[config.mk]
export PLATFORM = asap7
export DESIGN_NAME = shift_unit_sched
export DESIGN_NICKNAME = d
export VERILOG_FILES = /design/src/rtl/shift_pkg.sv /design/src/rtl/shift_res_fifo.sv /design/src/rtl/shift_unit_sched.sv
export SDC_FILE = /design/constraint.sdc
export NUM_CORES = 1
export LEC_CHECK = 0
export ABC_CLOCK_PERIOD_IN_PS = 350
export BUFFER_PORTS_ARGS = -buffer_cell BUFx4_ASAP7_75t_R
export CORE_UTILIZATION = 30
export CORNER = BC
export CTS_BUF_LIST = BUFx4_ASAP7_75t_R BUFx8_ASAP7_75t_R
export DETAILED_ROUTE_END_ITERATION = 8
export SKIP_CTS_REPAIR_TIMING = 1
export SLEW_MARGIN = 40
export SYNTH_ARGS = -nofsm -noshare
export SYNTH_HDL_FRONTEND = slang
export SYNTH_SLANG_ARGS = --single-unit
[constraint.sdc]
# times in ps, capacitances in fF
create_clock -name clk -period 350 [get_ports clk]
set_input_delay 17.5 -clock clk [delete_from_list [all_inputs] [get_ports clk]]
set_output_delay 17.5 -clock clk [all_outputs]
set_load 2 [all_outputs]
[src/rtl/shift_pkg.sv]
// rtl/shift_pkg.sv - shared constants and types for the shared shifter scheduler
package shift_pkg;

   localparam int SH_LATENCY = 7;
   localparam int DATA_W     = 32;

   typedef enum logic [1:0] {
      OP_SLL = 2'b00,
      OP_SRL = 2'b01,
      OP_ROL = 2'b10,
      OP_ROR = 2'b11
   } sh_op_e;

   // One tag rides alongside each shifter stage; only valid tags are captured.
   typedef struct packed {
      logic valid;
      logic id;
   } sh_tag_t;

endpackage

[src/rtl/shift_res_fifo.sv]
// rtl/shift_res_fifo.sv - synchronous result FIFO with occupancy count
module shift_res_fifo #(
   parameter  int DEPTH = 8,
   parameter  int WIDTH = 33,
   localparam int CNT_W = $clog2(DEPTH + 1)
) (
   input  logic             clk,
   input  logic             rst,
   input  logic             push_i,
   input  logic [WIDTH-1:0] push_data_i,
   input  logic             pop_i,
   output logic [WIDTH-1:0] head_o,
   output logic             empty_o,
   output logic [CNT_W-1:0] count_o
);

   localparam int PTR_W = (DEPTH > 1) ? $clog2(DEPTH) : 1;

   logic [WIDTH-1:0] mem_q [DEPTH];
   logic [PTR_W-1:0] wr_ptr_q, wr_ptr_d;
   logic [PTR_W-1:0] rd_ptr_q, rd_ptr_d;
   logic [CNT_W-1:0] count_q, count_d;
   logic             do_push, do_pop;

   // A pop on an empty FIFO is dropped; a push when full is only taken alongside a pop.
   assign do_pop  = pop_i && (count_q != '0);
   assign do_push = push_i && ((count_q != CNT_W'(DEPTH)) || do_pop);

   // Pointer wrap and occupancy bookkeeping.
   always_comb begin
      wr_ptr_d = wr_ptr_q;
      rd_ptr_d = rd_ptr_q;
      count_d  = count_q;
      if (do_push) begin
         wr_ptr_d = (wr_ptr_q == PTR_W'(DEPTH - 1)) ? '0 : wr_ptr_q + 1'b1;
      end
      if (do_pop) begin
         rd_ptr_d = (rd_ptr_q == PTR_W'(DEPTH - 1)) ? '0 : rd_ptr_q + 1'b1;
      end
      case ({do_push, do_pop})
         2'b10:   count_d = count_q + 1'b1;
         2'b01:   count_d = count_q - 1'b1;
         default: count_d = count_q;
      endcase
   end

   // Control state; reset empties the FIFO.
   always_ff @(posedge clk) begin
      if (rst) begin
         wr_ptr_q <= '0;
         rd_ptr_q <= '0;
         count_q  <= '0;
      end else begin
         wr_ptr_q <= wr_ptr_d;
         rd_ptr_q <= rd_ptr_d;
         count_q  <= count_d;
      end
   end

   // Storage array; contents are meaningless until written.
   always_ff @(posedge clk) begin
      if (do_push) begin
         mem_q[wr_ptr_q] <= push_data_i;
      end
   end

   assign head_o  = mem_q[rd_ptr_q];
   assign empty_o = (count_q == '0);
   assign count_o = count_q;

endmodule

[src/rtl/shift_unit_sched.sv]
// rtl/shift_unit_sched.sv - round-robin scheduler sharing one pipelined shifter between two requesters
module shift_unit_sched
   import shift_pkg::*;
#(
   parameter int SH_LAT     = SH_LATENCY,
   parameter int FIFO_DEPTH = 8,
   parameter int ID_W       = 1
) (
   input  logic              clk,
   input  logic              rst,
   input  logic              r0_valid,
   output logic              r0_ready,
   input  logic [DATA_W-1:0] r0_a,
   input  logic [1:0]        r0_op,
   input  logic [4:0]        r0_bits,
   input  logic              r1_valid,
   output logic              r1_ready,
   input  logic [DATA_W-1:0] r1_a,
   input  logic [1:0]        r1_op,
   input  logic [4:0]        r1_bits,
   output logic [DATA_W-1:0] sh_a,
   output logic [1:0]        sh_op,
   output logic [4:0]        sh_bits,
   input  logic [DATA_W-1:0] sh_out,
   output logic              resp_valid,
   input  logic              resp_ready,
   output logic [ID_W-1:0]   resp_id,
   output logic [DATA_W-1:0] resp_data,
   output logic              busy
);

   localparam int CNT_W = $clog2(FIFO_DEPTH + 1);
   localparam int OCC_W = CNT_W + 1;

   sh_tag_t            tag_q [SH_LAT];
   logic [CNT_W-1:0]   inflight_q, inflight_d;
   logic               mode_q, mode_d;
   logic               rr_q, rr_d;

   logic [CNT_W-1:0]   fifo_count;
   logic               fifo_empty;
   logic [DATA_W:0]    fifo_head;

   logic [OCC_W-1:0]   occupancy;
   logic               pipe_empty, credit_ok;
   logic               mode_ok0, mode_ok1;
   logic               elig0, elig1;
   logic               mode_blk0, mode_blk1;
   logic               gnt0, gnt1, issue, gnt_id;
   logic [1:0]         issue_op;
   logic               capture;

   // A slot is reserved for every op in the pipe, so a capture always finds room.
   assign pipe_empty = (inflight_q == '0);
   assign occupancy  = OCC_W'(inflight_q) + OCC_W'(fifo_count);
   assign credit_ok  = (occupancy < OCC_W'(FIFO_DEPTH));

   // The shifter reads op[1] live in every stage, so only same-direction ops may share the pipe.
   assign mode_ok0  = pipe_empty || (r0_op[1] == mode_q);
   assign mode_ok1  = pipe_empty || (r1_op[1] == mode_q);
   assign elig0     = r0_valid && mode_ok0 && credit_ok;
   assign elig1     = r1_valid && mode_ok1 && credit_ok;
   assign mode_blk0 = r0_valid && credit_ok && !mode_ok0;
   assign mode_blk1 = r1_valid && credit_ok && !mode_ok1;

   // Round-robin grant; a priority requester waiting on a mode change freezes issue so the pipe drains.
   always_comb begin
      gnt0 = 1'b0;
      gnt1 = 1'b0;
      if (!rst) begin
         if (!rr_q) begin
            if (elig0)           gnt0 = 1'b1;
            else if (!mode_blk0) gnt1 = elig1;
         end else begin
            if (elig1)           gnt1 = 1'b1;
            else if (!mode_blk1) gnt0 = elig0;
         end
      end
   end

   assign issue    = gnt0 | gnt1;
   assign gnt_id   = gnt1;
   assign r0_ready = gnt0;
   assign r1_ready = gnt1;
   assign issue_op = gnt1 ? r1_op : r0_op;

   // Idle cycles keep op[1] at the current mode so in-flight ops are not disturbed.
   assign sh_a    = gnt1 ? r1_a : r0_a;
   assign sh_bits = gnt1 ? r1_bits : r0_bits;
   assign sh_op   = issue ? issue_op : {mode_q, 1'b0};

   assign capture = tag_q[SH_LAT-1].valid;

   // In-flight count, mode latch and round-robin pointer next state.
   always_comb begin
      inflight_d = inflight_q;
      case ({issue, capture})
         2'b10:   inflight_d = inflight_q + 1'b1;
         2'b01:   inflight_d = inflight_q - 1'b1;
         default: inflight_d = inflight_q;
      endcase
      mode_d = (issue && pipe_empty) ? issue_op[1] : mode_q;
      rr_d   = issue ? ~gnt_id : rr_q;
   end

   // Scheduler state registers.
   always_ff @(posedge clk) begin
      if (rst) begin
         inflight_q <= '0;
         mode_q     <= 1'b0;
         rr_q       <= 1'b0;
      end else begin
         inflight_q <= inflight_d;
         mode_q     <= mode_d;
         rr_q       <= rr_d;
      end
   end

   // Tag shift register tracking which shifter stages hold a live op; reset orphans stale contents.
   always_ff @(posedge clk) begin
      if (rst) begin
         for (int k = 0; k < SH_LAT; k++) begin
            tag_q[k] <= '0;
         end
      end else begin
         tag_q[0] <= '{valid: issue, id: gnt_id};
         for (int k = 1; k < SH_LAT; k++) begin
            tag_q[k] <= tag_q[k-1];
         end
      end
   end

   shift_res_fifo #(
      .DEPTH (FIFO_DEPTH),
      .WIDTH (DATA_W + 1)
   ) u_res_fifo (
      .clk         (clk),
      .rst         (rst),
      .push_i      (capture),
      .push_data_i ({tag_q[SH_LAT-1].id, sh_out}),
      .pop_i       (resp_ready),
      .head_o      (fifo_head),
      .empty_o     (fifo_empty),
      .count_o     (fifo_count)
   );

   assign resp_valid = !fifo_empty;
   assign resp_id    = ID_W'(fifo_head[DATA_W]);
   assign resp_data  = fifo_head[DATA_W-1:0];
   assign busy       = !pipe_empty || !fifo_empty;

endmodule

# ---- Word level (Yosys, flattened, before mapping)
# Memories as Yosys holds them, arrays and structs flattened. A register that Yosys moved wholly into a read port is not among the register bits.
# Cells that the tools add are included.
dict set report word_totals {
  ramBits 278
  mem_bits_ro 0
  regBits 16
  latch_bits 0
  elab_cells 90
  input_bits 115
  memories 2
  output_inout_bits 76
}
# memory words word_bits rd rd_clocked_by_memory_dff write_ports line
set memory_table {}
lappend memory_table {u_res_fifo.mem_q 8 33 1 1 1 shift_res_fifo.sv:19} ;# logic [WIDTH-1:0] mem_q [DEPTH];
lappend memory_table {tag_q 7 2 7 0 7 shift_unit_sched.sv:35} ;# sh_tag_t tag_q [SH_LAT];
dict set report classes {
  div 0
  n_bitwise 9
  mux 32
  add_sub_neg 7
  reduce_logical 24
  mul 0
  n_eq_ne 9
  n_shift 0
  order_cmp 1
}
# operator n
set op_table {}
lappend op_table {{$mux 32} 1}
lappend op_table {{$mux 2} 9}
lappend op_table {{$pmux 4 s2} 2}
lappend op_table {{$mux 1} 15}
lappend op_table {{$mux 3} 4}
lappend op_table {{$logic_and 1x1->1} 11}
lappend op_table {{$add 4x1->4 const B} 2}
lappend op_table {{$logic_not 4->1} 2}
lappend op_table {{$or 1x1->1} 8}
lappend op_table {{$sub 4x1->4 const B} 2}
lappend op_table {{$add 3x1->3 const B} 2}
lappend op_table {{$eq 3x3->1 const B} 2}
lappend op_table {{$add 4x4->5} 1}
lappend op_table {{$lt 5x4->1 const B} 1}
lappend op_table {{$mux 5} 1}
lappend op_table {{$eq 2x1->1 const B} 2}
lappend op_table {{$eq 2x2->1 const B} 2}
lappend op_table {{$logic_not 1->1} 4}
lappend op_table {{$logic_or 1x1->1} 4}
lappend op_table {{$ne 4x4->1 const B} 1}
lappend op_table {{$reduce_bool 2->1} 2}
lappend op_table {{$reduce_bool 4->1} 1}
lappend op_table {{$eq 1x1->1} 2}
lappend op_table {{$not 1->1} 1}

# ---- Longest topological paths before layout
dict set report depth {
  word_depth 11
  depth_mapped 11
  ltp_nobuf 9
}

# ---- By module
# Synthesis repeated with hierarchy kept, for this count alone.
dict set report unflattened {
  hier_cells 1730
  area_unflattened_um2 213.699
}
# mod area_per_inst_um2 n_inst cells_per_inst seq_area_each_um2
set by_module_without_submodules {}
lappend by_module_without_submodules {shift_res_fifo 192.543 1 1539 80.773}
lappend by_module_without_submodules {shift_unit_sched 21.156 1 191 5.832}

# ---- Worst setup path before layout
# OpenSTA, ideal clock, no wires.
dict set report synth_timing {
  path_type {flip-flop to flip-flop}
  from {register u_res_fifo.count_q[2], in the netlist u_res_fifo.count_o[2]}
  to {register inflight_q[2]}
  arrival_time_ps 236.2
  path_buffers 1
  required_time_ps 334.9
  setup_slack_ps 98.7
  period_less_slack_ps 251.3
  stages_incl_launch_ff 11
  setup_time_ps 15.1
  cell_sequence {DFFHQNx1 OR2x4 AND4x2 OA211x2 BUFx6f NOR2x1 FAx1 INVx1 NAND3x1 AND4x1 AO21x1}
}
dict set report synth_via {
  elab_chain_len 11
  elab_cells_between_ends 23
  classes_between {add/sub: 1; order compare: 1; eq/ne: 2; mux: 11; bitwise: 1; reduce/logical: 7}
}
# item line
set synth_rtl {}
lappend synth_rtl {{start: declaration} shift_res_fifo.sv:22} ;# logic [CNT_W-1:0] count_q, count_d;
lappend synth_rtl {{start signal: assignment} shift_res_fifo.sv:56} ;# count_q <= count_d;
lappend synth_rtl {{$add 4x4->5 *} shift_unit_sched.sv:55} ;# assign occupancy = OCC_W'(inflight_q) + OCC_W'(fifo_count);
lappend synth_rtl {{$lt 5x4->1 *} shift_unit_sched.sv:56} ;# assign credit_ok = (occupancy < OCC_W'(FIFO_DEPTH));
lappend synth_rtl {{$logic_and 1x1->1, on equally long branches (2 in series)} {shift_unit_sched.sv:64, shift_unit_sched.sv:63}}
lappend synth_rtl {{$mux 1, on equally long branches} {shift_unit_sched.sv:76, shift_unit_sched.sv:73}}
lappend synth_rtl {{$mux 1, on equally long branches} {shift_unit_sched.sv:75, shift_unit_sched.sv:72}}
lappend synth_rtl {{$mux 1} shift_unit_sched.sv:71} ;# if (!rr_q) begin
lappend synth_rtl {{$mux 1} shift_unit_sched.sv:70} ;# if (!rst) begin
lappend synth_rtl {{$or 1x1->1 *} shift_unit_sched.sv:81} ;# assign issue = gnt0 | gnt1;
lappend synth_rtl {{$eq 2x1->1 or $eq 2x2->1 (tied branches)} shift_unit_sched.sv:97} ;# case ({issue, capture})
lappend synth_rtl {{$pmux 4 s2 or $reduce_bool 2->1 (tied branches)} n/a}
lappend synth_rtl {{end signal: assignment} shift_unit_sched.sv:113} ;# inflight_q <= inflight_d;
lappend synth_rtl {{end: declaration} shift_unit_sched.sv:36} ;# logic [CNT_W-1:0] inflight_q, inflight_d;
# Mark *: on every way between the ends. The rest lies on a longest branch, timed or not.
# A chain may end at the register's enable or synchronous reset.

==> results.cfg <==
[clock_network]
clkSinkCount = 297
htreeDepth = 2
clk_pin_slew_worst_paths_ps = 12
cts_tree = done
clock_latency_ps = 63
clockBufferDepth = 3
cts-root-buf = BUFx8
numCtsBuffers = 36

[setup_path]
cp-start-kind = flip-flop
worst-path-max-fanout = 133
reg2reg_depth = 7
setup.worst_path.end_class = primary output
crit_type = reg2out
cp_data_required_time_ps = 333
arrival_ps = 321

[finish]
regArea_um2 = 86.65
multi_input_area_um2 = 100.3
nFillCells = 3162
area_delta_synth_final_pct = 17.33
final_cells = 2082
diodes = 0
drive_above_1_share_pct = 32.70
nets = 1939
fin_area_um2 = 237.0

[floorplanning]
die_h_um = 27.95
die_area_um2 = 780.9
die_w_um = 27.95
initial_core_util_pct = 30.44
ios = 191
core_area_um2 = 663.5
rows = 95

[logic_synthesis]
yosysWarnings = 1
async_reset_ff_share_pct = 0
avgSynthCellArea_um2 = 0.1250
synth_nets = 1734
yosysUniqueCellTypes = 37
synth.cell_area_um2 = 201.9
ys.flop_type = DFFHQNx1
synth_cells = 1616
ys_ff_latch = 297
seq_area_frac_synth_pct = 42.88

[placement]
dp_hpwl_mm = 2.859
pre_cts_ws_ps = 72.66
dpl_cell_area_um2 = 222.1
place_inst = 1950
numPortBuffers = 190
gp_congestion = 0.5879

[drt]
drc = 0
detail_route.wl_per_cell_um = 2.074
avgViaCountPerCell = 6.699
ant_nets = 0
routed_wl_mm = 4.319
vias = 13950
initialDrtViolationCount = 288
drt_first_pass_iters = 3

[global_routing]
grt_pass1_vias = 12810
overflow = 0
grt_pass1_wl_mm = 6.696
grt_start_max_net_pins = 134
globalRouteTotalUtil_pct = 6.504

[sta]
worst_pin_slew_ps = 198.0
period_minus_slack_ps = 338.8
fin_crit_sh_pct = 96.81
max_slew_margin_pct = 38.13
slew_violations = 0
skew_ps = 3.915
rsz0062_at_grt = no
finalWorstSetupSlack_ps = 11.15
tns_ps = 0
clock.fmax_ghz = 2.951
fin_hold_ws_ps = 5.612
finalSetupViolCount = 0
finalHoldViolations = 0

[flow_run]
maxCapViolCount = 0

[power_and_ir_drop]
p_per_area_nw_per_um2 = 17060
p_leak_nw = 157.4
irDropWorstVdd_mv = 4.199

[hold_path]
whs_path_depth = 5
hp-class = in2reg

[outcome]
status = completed
-- sequential cells by signal (all words and copies together) (netlist names), named ones only --
| register | count |
|---|---|
| inflight_q | 4 |
| mode_q | 1 |
| rr_q | 1 |
| tag_q | 14 |
| u_res_fifo.count_o | 4 |
| u_res_fifo.mem_q | 264 |
| u_res_fifo.rd_ptr_q | 3 |
| u_res_fifo.wr_ptr_q | 3 |
-- path summary, 6_finish.rpt --
check | startpoint | to | slack (ps)
worst max-delay path | flip-flop | resp_data[30] | 11
worst min-delay path | resp_ready | flip-flop | 6
worst max register to register | u_res_fifo.count_o[2] | u_res_fifo.mem_q[3][28] | 70
worst min register to register | tag_q[5][0] | tag_q[6][0] | 31
-- layout make-up --
class	instances	share of cell area (%)
multi-input cells	1068	42.31
flip-flops and latches	297	36.57
repair buffers	288	11.68
clock buffers	58	3.975
well taps	238	2.929
inverters	130	2.437
clock inverters	3	0.09230
-- per-layer routing --
metal  share of wire (%)  routed length, µm  up-vias  GRT usage [%]
M5                   2.4                103        0          1.425
M1                     -                  -     5729              -
M4                    10                452      112          3.041
M2                    42               1814     7489          15.04
M7                     0                  0        -              0
M3                    45               1949      617          12.36
M6                     0                  0        0              0
-- placed cells by master, fill, tap and decap left out, drive strengths merged --
| cell type | count |
|---|---|
| AO32 | 2 |
| NAND2 | 116 |
| XOR2 | 3 |
| NAND3 | 1 |
| NOR3 | 2 |
| AND3 | 10 |
| AOI221 | 1 |
| OR3 | 40 |
| AND4 | 6 |
| BUF | 346 |
| XNOR2 | 6 |
| FA | 3 |
| AOI22 | 1 |
| OA21 | 41 |
| OR5 | 1 |
| OA221 | 1 |
| AOI211 | 1 |
| OR2 | 33 |
| AO21 | 329 |
| OR4 | 1 |
| INV | 133 |
| AND2 | 51 |
| NOR2 | 273 |
| OAI21 | 36 |
| AOI21 | 4 |
| DFFHQN | 297 |
| OA211 | 106 |
-- per-stage QoR --
stage | total power [mW] | util [%]
CTS | 4.056 | 34.93
detailed placement | 2.923 | 33.48
global route | 4.170 | 35.71
floorplan | 2.546 | -
global placement | 2.917 | 33.48
finish | 4.041 | 35.71
-- critical path, cell delays in order (launching register included) --
cell and delay, ps:
DFFHQNx2 46, BUFx6f 39, OA211x2 67, OR3x1 22, OA21x2 14, BUFx4 19
-- power by group --
group / leakage [nW] / switching, mW / internal, mW
combinational: 110 / 0.635 / 0.823
clock: 8.21 / 0.462 / 0.687
sequential: 39.5 / 0.0604 / 1.37
total: 157 / 1.16 / 2.88
-- synth_stat cells (2+ instances only) --
cell type / number / area [µm²]
NOR2x1: 273 / 23.88
XNOR2x2: 5 / 0.8019
AND4x1: 4 / 0.4082
DFFHQNx1: 297 / 86.61
FAx1: 3 / 0.6124
OR3x1: 39 / 3.412
OR2x2: 32 / 2.799
BUFx4f: 2 / 0.2333
OA211x2: 106 / 12.36
AO21x1: 328 / 28.69
AOI21x1: 4 / 0.4666
AND4x2: 2 / 0.2333
INVx2: 2 / 0.1166
AND3x1: 10 / 0.8748
AND2x2: 51 / 4.461
BUFx3: 18 / 1.575
NAND2x1: 116 / 10.15
OA21x2: 41 / 4.184
BUFx6f: 3 / 0.4374
XOR2x2: 3 / 0.4811
OAI21x1: 36 / 4.199
INVx1: 127 / 5.555
NOR3x1: 2 / 0.3208
AO32x1: 2 / 0.2333
BUFx2: 98 / 7.144
-- cell families (layout without fill, tap and decap cells) --
logic type                 Yosys count  in the layout  synth area share (%)
and+or+nand+nor                    534            534                 23.34
DFF                                297            297                 42.88
AOI/OAI and AO/OA                  522            522                 25.25
buffers and inverters              251            479                 7.494
adders and majority gates            3              3                0.3032
xor gates and xnor gates             9              9                0.7220
No activity file was read; power rests on OpenSTA's default activity.
